--- src/rtl/lif_neuron_seq.sv ---
`default_nettype none
// +----------------------------------------------------------------------+
// | lif_neuron_seq: leaky integrate-and-fire neuron, N_IN weighted spike |
// | inputs, internal step sequencer, saturation and refractory period.   |
// | Revision: 1.0                                                         |
// +----------------------------------------------------------------------+
module lif_neuron_seq #(
  parameter int N_IN      = 4,
  parameter int DATA_BITS = 4,
  parameter int POT_BITS  = 8,
  parameter int THOLD     = 8,
  parameter int LEAK      = 1,
  parameter int REFRAC    = 2
) (
  input  logic                      clk,
  input  logic                      rst,
  input  logic [N_IN-1:0]           spikes_in,
  input  logic [N_IN*DATA_BITS-1:0] weights_in,
  input  logic                      in_valid,
  output logic                      in_ready,
  output logic                      spike_out,
  output logic                      out_valid,
  output logic [POT_BITS-1:0]       potential,
  output logic                      refrac_active
);

  localparam int c_idx_w = (N_IN > 1) ? $clog2(N_IN) : 1;
  localparam int c_cnt_w = (REFRAC > 0) ? $clog2(REFRAC + 1) : 1;
  localparam logic [c_idx_w-1:0]  c_last_idx = c_idx_w'(N_IN - 1);
  localparam logic [c_cnt_w-1:0]  c_refrac   = c_cnt_w'(REFRAC);
  localparam logic [POT_BITS-1:0] c_leak     = POT_BITS'(LEAK);
  localparam logic [POT_BITS:0]   c_thold    = (POT_BITS + 1)'(THOLD);
  localparam logic [POT_BITS-1:0] c_pot_max  = '1;

  typedef enum logic [1:0] {
    S_IDLE  = 2'd0,
    S_ACCUM = 2'd1,
    S_EVAL  = 2'd2
  } state_t;

  state_t                    r_state;
  state_t                    w_next;
  logic                      w_accept;
  logic [c_idx_w-1:0]        r_idx;
  logic [c_cnt_w-1:0]        r_cnt;
  logic [N_IN-1:0]           r_spikes;
  logic [N_IN*DATA_BITS-1:0] r_weights;
  logic [POT_BITS-1:0]       r_pot;
  logic                      r_spike_out;
  logic                      r_out_valid;

  logic                      w_refrac;
  logic [DATA_BITS-1:0]      w_weight;
  logic [POT_BITS:0]         w_sum;
  logic [POT_BITS-1:0]       w_sat;
  logic [POT_BITS-1:0]       w_leaked;
  logic                      w_fire;

  // The refractory count only changes in EVAL, so it is stable for the whole step.
  assign w_refrac = (r_cnt != '0);
  assign w_weight = r_weights[r_idx*DATA_BITS +: DATA_BITS];
  assign w_sum    = {1'b0, r_pot} + (POT_BITS + 1)'(w_weight);
  assign w_sat    = w_sum[POT_BITS] ? c_pot_max : w_sum[POT_BITS-1:0];
  assign w_leaked = (r_pot > c_leak) ? (r_pot - c_leak) : '0;
  assign w_fire   = ({1'b0, r_pot} > c_thold);

  always_ff @(posedge clk or negedge rst) begin
    if (!rst) r_state <= S_IDLE;
    else      r_state <= w_next;
  end

  always_comb begin
    w_next   = r_state;
    w_accept = 1'b0;
    in_ready = 1'b0;
    case (r_state)
      S_IDLE: begin
        in_ready = 1'b1;
        w_accept = in_valid;
        if (in_valid) w_next = S_ACCUM;
      end
      S_ACCUM: begin
        if (r_idx == c_last_idx) w_next = S_EVAL;
      end
      S_EVAL:  w_next = S_IDLE;
      default: w_next = S_IDLE;
    endcase
  end

  always_ff @(posedge clk or negedge rst) begin
    if (!rst) begin
      r_idx       <= '0;
      r_cnt       <= '0;
      r_spikes    <= '0;
      r_weights   <= '0;
      r_pot       <= '0;
      r_spike_out <= 1'b0;
      r_out_valid <= 1'b0;
    end else begin
      r_out_valid <= 1'b0;
      case (r_state)
        S_IDLE: begin
          if (w_accept) begin
            r_spikes  <= spikes_in;
            r_weights <= weights_in;
            r_idx     <= '0;
            if (!w_refrac) r_pot <= w_leaked;
          end
        end
        S_ACCUM: begin
          if (r_spikes[r_idx] && !w_refrac) r_pot <= w_sat;
          r_idx <= r_idx + 1'b1;
        end
        S_EVAL: begin
          r_out_valid <= 1'b1;
          if (w_refrac) begin
            r_spike_out <= 1'b0;
            r_cnt       <= r_cnt - 1'b1;
          end else if (w_fire) begin
            r_spike_out <= 1'b1;
            r_pot       <= '0;
            r_cnt       <= c_refrac;
          end else begin
            r_spike_out <= 1'b0;
          end
        end
        default: ;
      endcase
    end
  end

  assign spike_out     = r_spike_out;
  assign out_valid     = r_out_valid;
  assign potential     = r_pot;
  assign refrac_active = w_refrac;

endmodule
`default_nettype wire

--- config.mk ---
export PLATFORM = asap7
export DESIGN_NAME = lif_neuron_seq
export DESIGN_NICKNAME = d
export VERILOG_FILES = /design/src/rtl/lif_neuron_seq.sv
export SDC_FILE = /design/constraint.sdc
export NUM_CORES = 1
export LEC_CHECK = 0
export CORE_MARGIN = 2
export CORE_UTILIZATION = 60
export CORNER = TC
export DETAILED_ROUTE_END_ITERATION = 8
export DONT_BUFFER_PORTS = 1
export PLACE_DENSITY = 0.82
export SYNTH_ARGS = -nofsm -noshare
export SYNTH_HDL_FRONTEND = slang
export SYNTH_SLANG_ARGS = --single-unit
export TNS_END_PERCENT = 100
--- constraint.sdc ---
# times in ps, capacitances in fF
create_clock -name clk -period 440 [get_ports clk]
set_input_delay 66 -clock clk [delete_from_list [all_inputs] [get_ports clk]]
set_output_delay 66 -clock clk [all_outputs]
set_load 5 [all_outputs]
--- asap7_excerpts/config.mk ---
# Some lines of asap7/config.mk
# A value set with ?= is a default, which the design's own settings replace.
export DONT_USE_CELLS          = *x1p*_ASAP7* *xp*_ASAP7*
export DONT_USE_CELLS          += SDF* ICG*
export MIN_ROUTING_LAYER       ?= M2
export MIN_CLK_ROUTING_LAYER   ?= M4
export MAX_ROUTING_LAYER       ?= M7
--- asap7_excerpts/tech.lef ---
# Some lines of asap7/lef/asap7_tech_1x_201209.lef
LAYER M1
  TYPE ROUTING ;
  DIRECTION VERTICAL ;
  PITCH 0.036 ;
  WIDTH 0.018 ;
END M1
LAYER M2
  TYPE ROUTING ;
  DIRECTION HORIZONTAL ;
  WIDTH 0.018 ;
  PITCH 0.045 0.036 ;
END M2
LAYER M3
  TYPE ROUTING ;
  DIRECTION VERTICAL ;
  PITCH 0.036 ;
  WIDTH 0.018 ;
END M3
LAYER M4
  TYPE ROUTING ;
  DIRECTION HORIZONTAL ;
  PITCH 0.048 ;
  WIDTH 0.024 ;
END M4
LAYER M5
  TYPE ROUTING ;
  DIRECTION VERTICAL ;
  PITCH 0.048 ;
  WIDTH 0.024 ;
END M5
LAYER M6
  TYPE ROUTING ;
  DIRECTION HORIZONTAL ;
  PITCH 0.064 ;
  WIDTH 0.032 ;
END M6
LAYER M7
  TYPE ROUTING ;
  DIRECTION VERTICAL ;
  PITCH 0.064 ;
  WIDTH 0.032 ;
  TYPE ROUTING ;
  DIRECTION VERTICAL ;
END M7
# Some lines of asap7/lef/asap7sc7p5t_28_R_1x_220121a.lef
SITE asap7sc7p5t
  CLASS CORE ;
  SIZE 0.054 BY 0.270 ;
END asap7sc7p5t
--- asap7_excerpts/setRC.tcl ---
# Some lines of asap7/setRC.tcl
# kohm/um and fF/um, for estimates until the routed wires are extracted.
set_layer_rc -layer M2 -resistance 4.62311E-02 -capacitance 1.84542E-01
set_layer_rc -layer M3 -resistance 3.63251E-02 -capacitance 1.53955E-01
set_layer_rc -layer M4 -resistance 2.03083E-02 -capacitance 1.89434E-01
set_layer_rc -layer M5 -resistance 1.93005E-02 -capacitance 1.71593E-01
set_layer_rc -layer M6 -resistance 1.18619E-02 -capacitance 1.76146E-01
set_layer_rc -layer M7 -resistance 1.25311E-02 -capacitance 1.47030E-01
set_wire_rc -signal -resistance 3.23151E-02 -capacitance 1.73323E-01
set_wire_rc -clock -resistance 5.13971E-02 -capacitance 1.44549E-01
--- asap7_excerpts/cells.lib ---
/* Excerpt of the cell library that the flow read, with its values unchanged. Cells: for some kinds
   of gate, the type with the most instances after synthesis of run 1. Some cells of the worst setup
   path after synthesis of run 1 are included. Some of that path's arcs have their delay table, with
   only the index points near the path's slews and loads. Where several tables fit an arc's edges,
   the slowest sets its delay; tables that set no delay on this path are left out. All files have
   the units and conditions of the first. Everything else is left out. */
/* asap7/lib/NLDM/asap7sc7p5t_AO_RVT_TT_nldm_211120.lib.gz */
library (asap7sc7p5t_AO_RVT_TT_nldm_211120) {
  delay_model : table_lookup;
  capacitive_load_unit (1,ff);
  leakage_power_unit : "1pW";
  time_unit : "1ps";
  voltage_unit : "1V";
  input_threshold_pct_fall : 50;
  input_threshold_pct_rise : 50;
  nom_temperature : 25;
  nom_voltage : 0.7;
  output_threshold_pct_fall : 50;
  output_threshold_pct_rise : 50;
  slew_lower_threshold_pct_fall : 10;
  slew_lower_threshold_pct_rise : 10;
  slew_upper_threshold_pct_fall : 90;
  slew_upper_threshold_pct_rise : 90;
  operating_conditions (PVT_0P7V_25C) {
    process : 1;
    temperature : 25;
    voltage : 0.7;
  }
  cell (AO21x1_ASAP7_75t_R) {
    area : 0.08748;
    leakage_power () {
      value : 121.333;
    }
    pin (Y) {
      direction : output;
      function : "(A1 * A2) + (B)";
    }
    pin (A1) {
      direction : input;
      capacitance : 0.556025;
      rise_capacitance : 0.556025;
      fall_capacitance : 0.547479;
    }
    pin (A2) {
      direction : input;
      capacitance : 0.57002;
      rise_capacitance : 0.57002;
      fall_capacitance : 0.56961;
    }
    pin (B) {
      direction : input;
      capacitance : 0.570737;
      rise_capacitance : 0.56451;
      fall_capacitance : 0.570737;
    }
  }
}
/* asap7/lib/NLDM/asap7sc7p5t_INVBUF_RVT_TT_nldm_220122.lib.gz */
library (asap7sc7p5t_INVBUF_RVT_TT_nldm_211120) {
  lu_table_template (delay_template_7x7_x1) {
    variable_1 : input_net_transition;
    variable_2 : total_output_net_capacitance;
  }
  cell (INVx1_ASAP7_75t_R) {
    area : 0.04374;
    leakage_power () {
      value : 51.1588;
    }
    pin (Y) {
      direction : output;
      function : "!A";
      timing () {
        related_pin : "A";
        timing_sense : negative_unate;
        timing_type : combinational;
        cell_rise (delay_template_7x7_x1) {
          index_1 ("20, 40, 80, 160");
          index_2 ("0.72, 1.44, 2.88, 5.76, 11.52");
          values ( \
            "11.5932, 15.2686, 21.1646, 32.4575, 55.0418", \
            "15.6899, 20.6986, 28.2361, 39.9619, 62.513", \
            "21.0838, 28.1233, 38.7407, 54.3196, 77.9532", \
            "28.5652, 38.3047, 53.061, 74.7708, 106.1" \
          );
        }
      }
    }
    pin (A) {
      direction : input;
      capacitance : 0.619928;
      rise_capacitance : 0.619928;
      fall_capacitance : 0.619647;
    }
  }
}
/* asap7/lib/NLDM/asap7sc7p5t_OA_RVT_TT_nldm_211120.lib.gz */
library (asap7sc7p5t_OA_RVT_TT_nldm_211120) {
  lu_table_template (delay_template_7x7_x1) {
    variable_1 : input_net_transition;
    variable_2 : total_output_net_capacitance;
  }
  cell (OA31x2_ASAP7_75t_R) {
    area : 0.2187;
    pin (Y) {
      direction : output;
      function : "(A1 * B1) + (A2 * B1) + (A3 * B1)";
      timing () {
        related_pin : "A1";
        timing_sense : positive_unate;
        timing_type : combinational;
        cell_rise (delay_template_7x7_x1) {
          index_1 ("20, 40");
          index_2 ("1.44, 2.88");
          values ( \
            "32.2112, 36.2225", \
            "38.744, 42.7384" \
          );
        }
      }
    }
    pin (A1) {
      direction : input;
      capacitance : 0.881756;
      rise_capacitance : 0.865563;
      fall_capacitance : 0.881756;
    }
    pin (A2) {
      direction : input;
      capacitance : 0.886317;
      rise_capacitance : 0.871746;
      fall_capacitance : 0.886317;
    }
    pin (A3) {
      direction : input;
      capacitance : 1.06364;
      rise_capacitance : 1.06364;
      fall_capacitance : 1.06217;
    }
    pin (B1) {
      direction : input;
      capacitance : 0.5018;
      rise_capacitance : 0.5018;
      fall_capacitance : 0.494049;
    }
  }
}
/* asap7/lib/NLDM/asap7sc7p5t_SEQ_RVT_TT_nldm_220123.lib */
library (asap7sc7p5t_SEQ_RVT_TT_nldm_220123) {
  lu_table_template (delay_template_7x7) {
    variable_1 : input_net_transition;
    variable_2 : total_output_net_capacitance;
  }
  cell (DFFASRHQNx1_ASAP7_75t_R) {
    area : 0.37908;
    leakage_power () {
      value : 288.555;
    }
    pin (QN) {
      direction : output;
      function : "IQN";
      timing () {
        related_pin : "CLK";
        timing_sense : non_unate;
        timing_type : rising_edge;
        cell_fall (delay_template_7x7) {
          index_1 ("5, 10");
          index_2 ("2.88, 5.76");
          values ( \
            "67.2161, 80.6453", \
            "68.9454, 82.3745" \
          );
        }
      }
    }
    pin (CLK) {
      direction : input;
      capacitance : 0.462899;
      rise_capacitance : 0.462899;
      fall_capacitance : 0.461096;
    }
    pin (D) {
      direction : input;
      capacitance : 0.561679;
      rise_capacitance : 0.561679;
      fall_capacitance : 0.558755;
    }
    pin (RESETN) {
      direction : input;
      capacitance : 0.73979;
      rise_capacitance : 0.73979;
      fall_capacitance : 0.737324;
    }
    pin (SETN) {
      direction : input;
      capacitance : 1.07945;
      rise_capacitance : 1.07724;
      fall_capacitance : 1.07945;
    }
    ff (IQN,IQNN) {
      clear : "!SETN";
      clocked_on : "CLK";
      next_state : "!D";
      preset : "!RESETN";
    }
  }
}
/* asap7/lib/NLDM/asap7sc7p5t_SIMPLE_RVT_TT_nldm_211120.lib.gz */
library (asap7sc7p5t_SIMPLE_RVT_TT_nldm_211120) {
  lu_table_template (delay_template_7x7_x1) {
    variable_1 : input_net_transition;
    variable_2 : total_output_net_capacitance;
  }
  cell (AND2x2_ASAP7_75t_R) {
    area : 0.08748;
    leakage_power () {
      value : 149.786;
    }
    pin (Y) {
      direction : output;
      function : "(A * B)";
      timing () {
        related_pin : "B";
        timing_sense : positive_unate;
        timing_type : combinational;
        cell_rise (delay_template_7x7_x1) {
          index_1 ("20, 40, 80, 160");
          index_2 ("1.44, 2.88, 5.76");
          values ( \
            "24.0901, 27.6689, 33.958", \
            "29.1856, 32.8519, 39.2134", \
            "35.9253, 39.6315, 46.0417", \
            "44.7857, 48.6958, 55.1477" \
          );
        }
      }
    }
    pin (A) {
      direction : input;
      capacitance : 0.483326;
      rise_capacitance : 0.483326;
      fall_capacitance : 0.470103;
    }
    pin (B) {
      direction : input;
      capacitance : 0.526322;
      rise_capacitance : 0.526025;
      fall_capacitance : 0.526322;
    }
  }
  cell (FAx1_ASAP7_75t_R) {
    area : 0.20412;
    pin (CON) {
      direction : output;
      function : "(!A * !B) + (!A * !CI) + (!B * !CI)";
      timing () {
        related_pin : "CI";
        timing_sense : negative_unate;
        timing_type : combinational;
        when : "(A * !B)";
        cell_fall (delay_template_7x7_x1) {
          index_1 ("10, 20, 40");
          index_2 ("1.44, 2.88");
          values ( \
            "20.0678, 28.4641", \
            "23.1991, 31.6901", \
            "29.6789, 38.1638" \
          );
        }
      }
    }
    pin (SN) {
      direction : output;
      function : "(A * B * !CI) + (A * !B * CI) + (!A * B * CI) + (!A * !B * !CI)";
    }
    pin (A) {
      direction : input;
      capacitance : 1.82696;
      rise_capacitance : 1.82329;
      fall_capacitance : 1.82696;
    }
    pin (B) {
      direction : input;
      capacitance : 1.99671;
      rise_capacitance : 1.99586;
      fall_capacitance : 1.99671;
    }
    pin (CI) {
      direction : input;
      capacitance : 1.49446;
      rise_capacitance : 1.4923;
      fall_capacitance : 1.49446;
    }
  }
  cell (NOR2x1_ASAP7_75t_R) {
    area : 0.08748;
    leakage_power () {
      value : 82.0628;
    }
    pin (Y) {
      direction : output;
      function : "(!A * !B)";
    }
    pin (A) {
      direction : input;
      capacitance : 1.00136;
      rise_capacitance : 0.963743;
      fall_capacitance : 1.00136;
    }
    pin (B) {
      direction : input;
      capacitance : 1.01718;
      rise_capacitance : 1.01718;
      fall_capacitance : 1.01471;
    }
  }
}
# Word level (Yosys, flattened, before mapping)
# Index checks and enable logic that the tools add are counted.
# classes
n_addsub,4
multipliers,0
div,0
n_lt_le_gt_ge,3
n_eq_ne,10
shift,1
n_mux,22
bitwise,0
n_reduce_logical,12
# ops
operator,count
8-bit 2-to-1 mux,7
8-bit case mux with 3 select lines,1
16-bit by 5-bit variable part select with 4-bit output,1
"2-bit != test, second input constant",7
2-bit 2-to-1 mux,5
8-bit by 4-bit adder with 9-bit output,1
"8-bit by 1-bit greater-than comparator with 1-bit output, second input constant",1
"8-bit by 4-bit greater-than comparator with 1-bit output, second input constant",1
2-bit case mux with 2 select lines,2
2-bit AND reduction,4
"8-bit by 1-bit subtractor with 8-bit output, second input constant",1
1-bit 2-to-1 mux,6
6-bit AND reduction,1
2-bit nonzero test,3
"2-bit == test, second input constant",2
"2-bit by 3-bit less-than comparator with 1-bit output, second input constant",1
3-bit nonzero test,1
"2-bit by 1-bit adder with 2-bit output, second input constant",1
1-bit binary-select mux with 2-bit select,1
"2-bit by 1-bit == test with 1-bit output, second input constant",1
2-bit logical NOT,1
"2-bit by 1-bit subtractor with 2-bit output, second input constant",1
1-bit logical AND,1
1-bit logical NOT,1
# totals
reg_bits,36
latch_bits,0
mem_bits_rw,0
rom_bits,0
in_bits,23
out_inout_bits,12
elab_cells,60
memories,0

# Depth between registers and ports, before layout
# Gate-level depths: netlist of run 1.
# depth
word_depth,5
ltp_mapped,13
mapped_depth_nobuf,11

# Worst setup path after synthesis of run 1
# Ideal clock, no wire load.
# synth_timing
kind,register to register
startpoint,"register r_pot[0], in the netlist potential[0]"
endpoint,"register r_pot[1], in the netlist potential[1]"
setup_time_ps,21.0
arrival_ps,395.1
required_ps,419.0
setup_slack_ps,23.8
stages_incl_launch_ff,12
n_path_buf,1
synth_period_minus_slack_ps,416.2
cell_sequence,DFFASRHQNx1 INVx1 AND2x2 AO22x1 BUFx2 FAx1 INVx1 OA31x2 OA31x2 AND4x2 OA211x2 AO221x2
# synth_via
elab_chain_cells,5
elab_cells_between_ends,12
classes_between,add/sub (2); order compare (2); eq/ne (1); mux (6); reduce/logical (1)
# synth_rtl
item,line,source
"start, declared",48,logic [POT_BITS-1:0] r_pot;
"start signal, assigned",107,if (!w_refrac) r_pot <= w_leaked;
"start signal, assigned",111,if (r_spikes[r_idx] && !w_refrac) r_pot <= w_sat;
8-bit by 1-bit subtractor with 8-bit output / 8-bit by 1-bit greater-than comparator with 1-bit output (equally long branches),64,assign w_leaked = (r_pot > c_leak) ? (r_pot - c_leak) : '0;
8-bit 2-to-1 mux,64,
8-bit 2-to-1 mux,107,
8-bit 2-to-1 mux,103,if (w_accept) begin
8-bit case mux with 3 select lines,101,case (r_state)
# Parallel ways exist; a longest one is shown, timed or not. The select of a mux whose other input is x is not followed.
# A chain may end at the register's enable or synchronous reset.

# Final worst setup path of run 1
# layout_timing
startpoint,register r_idx[0]
endpoint,"register r_pot[1], in the netlist potential[1]"
# layout_via
elab_chain_cells,5
elab_cells_between_ends,10
classes_between,add/sub (1); eq/ne (1); shift (1); mux (5); reduce/logical (2)
# layout_rtl
item,line,source
"start, declared",44,logic [c_idx_w-1:0] r_idx;
"start signal, assigned",112,r_idx <= r_idx + 1'b1;
16-bit by 5-bit variable part select with 4-bit output / 1-bit binary-select mux with 2-bit select (equally long branches),"61, 111",
8-bit by 4-bit adder with 9-bit output / 1-bit 2-to-1 mux (equally long branches),"62, 111",
8-bit 2-to-1 mux / 1-bit logical AND (equally long branches),"63, 111",
8-bit 2-to-1 mux / 2-bit != test (equally long branches),--,
8-bit case mux with 3 select lines / 6-bit AND reduction (equally long branches),--,
# Parallel ways exist; a longest one is shown, timed or not. The select of a mux whose other input is x is not followed.

# Use of the excerpt's cells after synthesis of run 1
# synth_cells_by_type
cell,count,area_um2
DFFASRHQNx1,36,13.647
AO21x1,30,2.624
NOR2x1,27,2.362
AND2x2,23,2.012
INVx1,20,0.875
OA31x2,3,0.656
FAx1,1,0.204
other types (33),121,13.851
total,261,36.231

# Cell delays on the worst setup path before layout of run 1
# Ideal clock, no wire load.
# synth_path_start
kind,register to register
launch_clock_arrival_ps,0.0
# synth_path_arcs
cell,pins,edge_in_out,input_slew_ps,output_load_fF,arc_delay_ps,t_out_ps
DFFASRHQNx1,CLK -> QN,rise -> fall,0.0,4.70,74.0,74.0
INVx1,A -> Y,fall -> rise,49.7,6.11,44.8,118.8
AND2x2,B -> Y,rise -> rise,61.4,0.40,30.1,149.0
AO22x1,A2 -> Y,rise -> rise,9.2,0.53,21.8,170.7
BUFx2,A -> Y,rise -> rise,11.1,2.91,22.7,193.4
FAx1,CI -> CON,rise -> fall,16.9,1.59,23.1,216.5
INVx1,A -> Y,fall -> rise,41.7,1.44,21.0,237.5
OA31x2,A1 -> Y,rise -> rise,23.9,1.84,34.6,272.1
OA31x2,A2 -> Y,rise -> rise,16.3,2.17,31.3,303.4
AND4x2,D -> Y,rise -> rise,16.7,2.95,42.8,346.2
OA211x2,A2 -> Y,rise -> rise,24.9,0.47,28.6,374.8
AO221x2,C -> Y,rise -> rise,10.2,0.56,20.4,395.1
# synth_capture
arrival_ps,395.1
required_ps,419.0
setup_slack_ps,23.8

==> out/metrics.cfg, run 1 <==
[clock_tree]
cts_tree=done
cts_buffers=5
clkTransAtPathRegs_ps=34
ctsHtreeMaxLevel=2
clk-insertion-delay-late_ps=52
numClockSinks=36
hold_buffers=1
postCtsSetupRepairBufs=0
cts_resized=0
clockRootBuffer=BUFx2
ctsLongestPathBuffers=2

[floorplanning]
core_area_um2=57.97
die_x_um=11.77
rows=28
die-area_um2=138.5
die_y_um=11.77
io_pins=35
start_util=0.6250

[timing]
finalHoldViolCount=0
max_slew_margin=0.5029
fmax_mhz=2380
worstMarginPinSlew_ps=159.1
clock_skew_ps=4.649
fin_hold_ws_ps=10.97
period_needed_ps=420.1
rsz0062_at_grt=no
maxSlewViolCount=0
finalSetupTns_ps=0
setup_viol=0
fin_crit_sh=0.9547

[cells_and_area]
final_cell_area_um2=39.16
syn_to_final_growth_pct=8.089
final_cell_count_no_fill=353
nets=321
diodes=0
layout_common_cells=DFFASRHQNx1, TIEHIx1, AO21x1
drive_gt1_frac=0.2660

[synthesis]
yosys-top-cells-area=DFFASRHQNx1, AO21x1, NOR2x1, AND2x2, OAI21x1
synth_seq_cells=36
synth_top_area_cell=DFFASRHQNx1
yosys_warnings=1
synth_top_area_frac=0.3767
synth_cells=261
synth_cell_type_count=40
ys_seq_area_frac=0.3767
syn_area_per_cell_um2=0.1388
synth_area_um2=36.23

[detailed_routing]
drtPass1Iterations=3
wirelength_um=644
wl_m4_um=71
vias_per_cell=6.870
wire_per_inst_um=1.824
wl_m2_um=222
drtIter0Drc=76
ant_nets=0
wl_m3_um=331
remaining_drc_errors=0
vias=2425

[setup_path]
r2r_cells=11
worstSetupEndpointType=flop
critPathRequiredTime_ps=475
critPathKind=reg2reg
start_kind=flop
arrival_ps=455
path_max_fanout=7

[power]
leakagePower_nw=23.74
p_per_area_mw_per_mm2=20060
switching_share=0.4620
power_frac_seq=0.272
clock_power_share=0.069
internal_power_mw=0.4227
combPwrFrac=0.658
p_switching_mw=0.3630
max-vdd-ir-drop_v=0.004303

[placed_design]
place_area_um2=38.43
port_buffers=0
gp_congestion=0.5627
placed_cells=345
dp_hpwl_um=516.9

[grt]
grt_max_degree=42
grt_overflow_total=0
grt_pass1_wl_um=1047
grt_pass1_vias=2227
track_usage=0.05719

[min_path]
hold_class=in2reg
whs_path_depth=1

[job]
maxCapViolations=0

[status]
status=finished clean

-- per-layer routing --
metal,part of all wire,GRT usage,vias to the layer above
M2,0.34,0.1171,1343
M1,-,-,932
M7,0,0,-
M5,0.028,0.01194,0
M6,0,0,0
M4,0.11,0.02701,23
M3,0.51,0.1213,127
-- Yosys cell counts (all sizes together) --
cell type / instances
AO21: 30
OAI22: 2
OR3: 10
NOR2: 27
AO211: 2
NAND2: 9
OAI21: 14
TIEHI: 1
OA22: 2
AOI211: 4
AOI22: 1
BUF: 19
NOR3: 2
XNOR2: 3
AO22: 4
INV: 23
AND5: 1
AOI221: 1
OA211: 8
AO221: 1
AOI21: 5
OR4: 1
DFFASRHQN: 36
OA31: 3
AND4: 4
AND2: 23
MAJ: 1
AO32: 4
FA: 1
OR2: 4
AND3: 7
NAND3: 2
OA21: 6
-- power groups by stage --
stage	logic [mW]	clock network (mW)	registers [mW]
floorplan	0.515	0	0.197
global placement	0.509	0	0.216
detailed placement	0.515	0	0.217
CTS	0.518	0.0550	0.214
global route	0.541	0.0575	0.218
finish	0.517	0.0546	0.214
-- final cells by class --
class                           count  area, um2
Multi-Input combinational cell    182      19.42
Fill cell                         325      18.81
Sequential cell                    36      13.65
Tap cell                           56      1.633
Tie cell                           36      1.575
Timing Repair Buffer               13      1.123
Inverter                           23      1.108
Clock buffer                        6     0.5686
Clock inverter                      1    0.08748
-- kinds of logic (layout without fill, tap and decap cells) --
family | Yosys count | after routing | synth area share
simple gates | 90 | 90 | 0.2286
xor+xnor | 3 | 3 | 0.01328
flops | 36 | 36 | 0.3767
other cells | 1 | 36 | 0.001207
buf+inv | 42 | 43 | 0.08612
fa+ha+maj | 2 | 2 | 0.009256
compound gates | 87 | 87 | 0.2849
-- flip-flops by register name, summed over array words and instances, names as in the netlist --
name and cells:
out_valid 1, potential 8, r_cnt 2, r_idx 2
r_spikes 4, r_state 2, r_weights 16, spike_out 1
-- path summary, 6_finish.rpt --
path,from,to,slack [ps]
worst max-delay path,r_idx[0],potential[1],20
worst min-delay path,weights_in[0],r_weights[0],11
worst max register to register,r_idx[0],potential[1],20
worst min register to register,spike_out,spike_out,55
max in group asynchronous,rst,r_weights[2],367
min in group asynchronous,rst,out_valid,34
-- worst max-delay path, stage by stage, from the launching register on --
cell         delay, ps
DFFASRHQNx1         91
AND2x2              35
AOI21x1             16
AND2x2              23
AO21x1              20
FAx1                28
INVx1               22
OA31x2              36
OA31x2              33
AND4x2              46
OA211x2             30
AO221x2             21
-- through the flow --
step                        util  power (mW)  worst slack (ps)
after global routing      0.6756      0.8158             10.11
after detailed placement  0.6630      0.7322             28.02
after CTS                 0.6756      0.7865             22.54
after global placement    0.6630      0.7257             35.53
final                     0.6756      0.7857             19.92
after floorplan                -      0.7114             23.83
Power figures use the tool's default switching activity.
==> run 2, diff against run 1 <==
- ABC_AREA: not set -> 1
==> out/metrics.cfg, run 2 <==
[timing]
fin_hold_ws_ps=10.16  ; -0.8110 ps
max_slew_margin=0.5228  ; +0.01990
rsz0062_at_grt=no
finalHoldViolCount=0  ; unchanged
worstMarginPinSlew_ps=152.7  ; -6.369 ps
period_needed_ps=372.8  ; -47.27 ps
fin_crit_sh=0.8473  ; -0.1074
finalSetupTns_ps=0  ; unchanged
clock_skew_ps=4.378  ; -0.2712 ps
maxSlewViolCount=0  ; unchanged
fmax_mhz=2682  ; +13%
setup_viol=0  ; unchanged

[synthesis]
yosysMostFrequentCell=NOR2x1
synth_cells=278  ; +6.5%
synth_cell_type_count=33  ; -18%
async_flop_share=1.000  ; unchanged
syn_area_per_cell_um2=0.1323  ; -4.7%
yosys_warnings=1  ; unchanged
synth_top_area_cell=DFFASRHQNx1
synth_seq_cells=36  ; unchanged
ys_seq_area_frac=0.3710  ; -0.005673
yosys-top-cells-area=DFFASRHQNx1, NOR2x1, AO21x1, OAI21x1, AOI21x1
synth_area_um2=36.79  ; +1.5%
synthFlopType=DFFASRHQNx1
yosys-top-cells-count=NOR2x1, DFFASRHQNx1, AO21x1
synth_top_area_frac=0.3710  ; -0.005673

[clock_tree]
clk-insertion-delay-late_ps=53  ; about the same
cts_tree=done
cts_resized=0  ; unchanged
postCtsSetupRepairBufs=0  ; unchanged
clockRootBuffer=BUFx2
clkTransAtPathRegs_ps=35  ; about the same
numClockSinks=36  ; unchanged
ctsHtreeMaxLevel=2  ; unchanged
cts_buffers=5  ; unchanged
ctsLongestPathBuffers=2  ; unchanged
hold_buffers=1  ; unchanged

[floorplanning]
die_y_um=11.83  ; +0.51%
start_util=0.6257  ; +0.0007379
die_x_um=11.83  ; +0.51%
io_pins=35  ; unchanged
die-area_um2=139.9  ; +1.0%
core_area_um2=58.79  ; +1.4%
rows=28  ; unchanged

[setup_path]
r2r_cells=10  ; -1
worstSetupEndpointType=flop
start_kind=flop
crit_path_start=r_idx[1]
r2r-end=potential[6]
critPathRequiredTime_ps=475  ; about the same
critPathKind=reg2reg
path_max_fanout=9  ; +2
arrival_ps=408  ; -47 ps
reg2reg_slack_ps=67  ; +47 ps
r2r-start=r_idx[1]

[power]
p_total_mw=0.8088  ; +2.9%
p_per_area_mw_per_mm2=20640  ; +2.9%
max-vdd-ir-drop_v=0.004493  ; +4.4%
leakagePower_nw=22.69  ; -4.4%

[min_path]
whs_endpoint=r_weights[7]
hold_class=in2reg
whs_path_depth=1  ; unchanged
hp-start=weights_in[7]

[cells_and_area]
final_common_cell=NOR2x1
multi_input_area_um2=19.68  ; +1.4%
layout_common_cells=NOR2x1, DFFASRHQNx1, TIEHIx1
largest_reg_flops=16  ; unchanged
seq_area_um2=13.65  ; unchanged
drive_gt1_frac=0.1581  ; -0.1079
nets=333  ; +3.7%
final_cell_count_no_fill=366  ; +3.7%
regMostFlops=r_weights
fillerInstances=352  ; +8.3%
syn_to_final_growth_pct=6.501
diodes=0  ; unchanged

[placed_design]
gp_congestion=0.5549  ; -1.4%
placed_cells=357  ; +3.5%
port_buffers=0  ; unchanged
dp_hpwl_um=485.9  ; -6.0%

[grt]
grt_pass1_vias=2052  ; -7.9%
track_usage=0.05420  ; -0.002988
grt_max_degree=37  ; -12%
grt_pass1_wl_um=975  ; -6.9%
grt_overflow_total=0  ; unchanged

[detailed_routing]
drtPass1Iterations=4  ; +1
drtIter0Drc=70  ; -7.9%
remaining_drc_errors=0  ; unchanged
vias_per_cell=6.153  ; -10%
wire_per_inst_um=1.648  ; -9.7%
ant_nets=0  ; unchanged
vias=2252  ; -7.1%
wirelength_um=603  ; -6.4%

[job]
maxCapViolations=0  ; unchanged

[status]
status=finished clean

[run 2: layout make-up]
class | count | share of cell area
well taps | 56 | 0.04168
inverters | 34 | 0.04392
clock inverters | 1 | 0.002605
repair buffers | 3 | 0.007815
multi-input cells | 193 | 0.5024
flip-flops and latches | 36 | 0.3483
tie cells | 36 | 0.04019
clock buffers | 7 | 0.01303
[run 2: how the worst max path moves through the flow]
stage	slack, ps	cells after the start	end
floorplan	109	11	potential[6]
global placement	76	10	potential[6]
detailed placement	68	10	potential[6]
CTS	65	10	potential[6]
global route	50	10	potential[6]
finish	67	10	potential[6]
[run 2: critical path: stages (launching register included)]
cell and delay (ps):
DFFASRHQNx1 116, INVx8 29, OAI21x1 17, NOR2x1 24, NOR2x1 22, FAx1 36
INVx1 22, AOI21x1 30, OR2x2 32, OAI21x1 12, AOI21x1 13
[run 2: kinds of logic after synthesis]
logic type      Yosys count  share of synthesized area
simple gates            103                     0.2703
compound gates           83                     0.2331
buf+inv                  48                    0.09275
flops                    36                     0.3710
xor+xnor                  6                    0.02616
fa+ha+maj                 1                   0.005549
other cells               1                   0.001189
[run 2: report_power, final]
group / internal [mW] / switching, mW / leakage (nW)
Clock: 0.0175 / 0.0331 / 0.605
Sequential: 0.163 / 0.0695 / 6.18
Combinational: 0.215 / 0.310 / 15.9
[run 2: through the flow]
stage	utilization	instance area (um2)	setup slack (ps)
2_1_floorplan	-	38.32	108.9
3_3_place_gp	0.6548	38.49	75.52
3_5_place_dp	0.6548	38.49	68.06
4_1_cts	0.6664	39.18	65.26
5_1_grt	0.6664	39.18	49.68
6_report	0.6664	39.18	67.19
[run 2: per-layer routing]
metal	vias up	GRT usage	wire length [um]
M7	-	0	0
M6	0	0	0
M5	0	0.01781	24
M4	20	0.03033	69
M3	117	0.1020	283
M2	1206	0.1164	226
M1	909	-	-
==> run 3, diff against run 2 <==
- clock period: 440 -> 350 ps (I/O delays scaled with it)
==> out/metrics.cfg, run 3 (synthesis results as in run 2) <==
[detailed_routing]
remaining_drc_errors=0  ; unchanged
top_layer=M5
drtPass1Iterations=4  ; unchanged
drtIter0Drc=49  ; -30%
ant_nets=0  ; unchanged
wire_per_inst_um=1.623  ; -1.5%
wl_m3_um=331  ; +17%
wirelength_um=659  ; +9.3%
vias=2462  ; +9.3%
wl_m4_um=71  ; +2.9%
vias_per_cell=6.064  ; -1.4%
wl_m2_um=236  ; +4.4%

[setup_path]
r2r_cells=11  ; +1
path_max_fanout=9  ; unchanged
reg2reg_slack_ps=20  ; -47 ps
start_kind=flop
critPathTopFamily=simple AND/OR/NAND/NOR gates
worstSetupEndpointType=flop
r2r-end=potential[6]
r2r-start=r_idx[1]
crit_path_start=r_idx[1]
cp_slowest_cell=DFFASRHQNx1
worstSetupPathDepth=11  ; +1
crit_end=potential[6]
max_stage_delay_ps=66  ; -51 ps
cp_num_buf_inv=3  ; +1
critPathRequiredTime_ps=385  ; -90 ps
arrival_ps=365  ; -43 ps
critPathKind=reg2reg
crit_chain=BUFx6f, INVx8, OAI21x1, NOR2x1, NOR2x1, FAx1, INVx1, AOI21x1, OR2x2, OAI21x1, AOI21x1

[cells_and_area]
drive_gt1_frac=0.2543  ; +0.09622
syn_to_final_growth_pct=15.78
largest_reg_flops=16  ; unchanged
diodes=0  ; unchanged
final_util=0.7245  ; +0.05804
final_cell_count_no_fill=406  ; +11%
regMostFlops=r_weights
final_common_cell=NOR2x1
layout_common_cells=NOR2x1, DFFASRHQNx1, TIEHIx1
nets=373  ; +12%
fillerInstances=295  ; -16%

[timing]
max_slew_margin=0.5074  ; -0.01543
period_needed_ps=329.8  ; -43.00 ps
finalSetupTns_ps=0  ; unchanged
rsz0062_at_grt=no
finalHoldViolCount=0  ; unchanged
fmax_mhz=3032  ; +13%
clock_skew_ps=5.106  ; +0.7289 ps
setup_ws_ps=20.19  ; -47.00 ps
fin_crit_sh=0.9423  ; +0.09501
maxSlewViolCount=0  ; unchanged
worstMarginPinSlew_ps=157.6  ; +4.937 ps
setup_viol=0  ; unchanged

[floorplanning]
rows=28  ; unchanged
core_area_um2=58.79  ; unchanged
die_y_um=11.83  ; unchanged
io_pins=35  ; unchanged
die-area_um2=139.9  ; unchanged
die_x_um=11.83  ; unchanged
start_util=0.6257  ; unchanged

[clock_tree]
ctsLongestPathBuffers=2  ; unchanged
clkTransAtPathRegs_ps=36  ; about the same
cts_tree=done
ctsHtreeMaxLevel=2  ; unchanged
clk-insertion-delay-late_ps=53  ; about the same
cts_buffers=5  ; unchanged
clockRootBuffer=BUFx2
numClockSinks=36  ; unchanged

[power]
clock_power_share=0.064  ; about the same
p_per_area_mw_per_mm2=25550  ; +24%
p_total_mw=1.088  ; +35%
internal_power_mw=0.5513  ; +39%
max-vdd-ir-drop_v=0.005419  ; +21%
p_switching_mw=0.5369  ; +30%
power_frac_seq=0.249  ; -0.039
leakagePower_nw=26.54  ; +17%
combPwrFrac=0.687  ; +0.038
switching_share=0.4934  ; -0.01722

[min_path]
hold_class=in2reg

[placed_design]
dp_hpwl_um=496.3  ; +2.1%
placed_cells=368  ; +3.1%
dp_worst_setup_slack_ps=11.45  ; -56.61 ps
port_buffers=0  ; unchanged
gp_congestion=0.5598  ; +0.88%

[grt]
grt_overflow_total=0  ; unchanged
grt_pass1_wl_um=1067  ; +9.4%
grt_pass1_vias=2246  ; +9.5%
grt_max_degree=43  ; +16%
track_usage=0.05907  ; +0.004874

[job]
maxCapViolations=0  ; unchanged

[status]
status=finished clean

## run 3: power groups by stage
stage               logic, mW  registers, mW  clock network (mW)
floorplan               0.679          0.264                   0
global placement        0.706          0.275                   0
detailed placement      0.714          0.276                   0
CTS                     0.722          0.272              0.0710
global route            0.786          0.275              0.0736
finish                  0.748          0.271              0.0699
## run 3: layout make-up
| cell class | count | area (um2) | share of cell area |
|---|---|---|---|
| Timing Repair inverter | 1 | 0.05832 | 0.001369 |
| Sequential cell | 36 | 13.65 | 0.3204 |
| Inverter | 34 | 1.720 | 0.04040 |
| Timing Repair Buffer | 42 | 3.572 | 0.08388 |
| Clock buffer | 7 | 0.6124 | 0.01438 |
| Tie cell | 36 | 1.575 | 0.03697 |
| Multi-Input combinational cell | 193 | 19.68 | 0.4622 |
| Tap cell | 56 | 1.633 | 0.03834 |
| Clock inverter | 1 | 0.08748 | 0.002054 |
## run 3: timing repair
item | 4_1_cts | 5_1_grt
hold buffers | 21 | 0
setup endpoints to repair | 0 | 7
gates resized for setup | 0 | 1
hold endpoints to repair | 56 | 0
setup buffers | 0 | 6
## run 3: how the worst min path moves through the flow
stage                     to           start  slack [ps]  cells after the start
2_1_floorplan      out_valid             rst          31                      0
3_3_place_gp   r_weights[15]             rst          32                      0
3_5_place_dp    r_weights[3]             rst          32                      0
4_1_cts        r_weights[13]  weights_in[13]          12                      2
5_1_grt        r_weights[14]  weights_in[14]          10                      2
6_report       r_weights[13]  weights_in[13]          14                      2
## run 3: worst reg2reg max path, delay by kind of cell (launching register included)
| family | cells | stage delay (ps) |
|---|---|---|
| AOI/OAI and AO/OA | 4 | 69 |
| adders and majority gates | 1 | 32 |
| buffers and inverters | 3 | 68 |
| DFF | 1 | 66 |
| and+or+nand+nor | 3 | 77 |
## run 3: routing by layer
metal | vias up | global-route usage
M1 | 989 | -
M2 | 1319 | 0.1238
M3 | 135 | 0.1199
M4 | 19 | 0.02802
M5 | 0 | 0.01633
M6 | 0 | 0
M7 | - | 0
## run 3: metrics by stage
stage                     hold slack [ps]  cell area, um2
after global routing                9.998           42.59
after CTS                           11.90           41.74
final                               13.75           42.59
after detailed placement            32.12           39.51
after global placement              32.32           39.51
after floorplan                     31.34           38.32
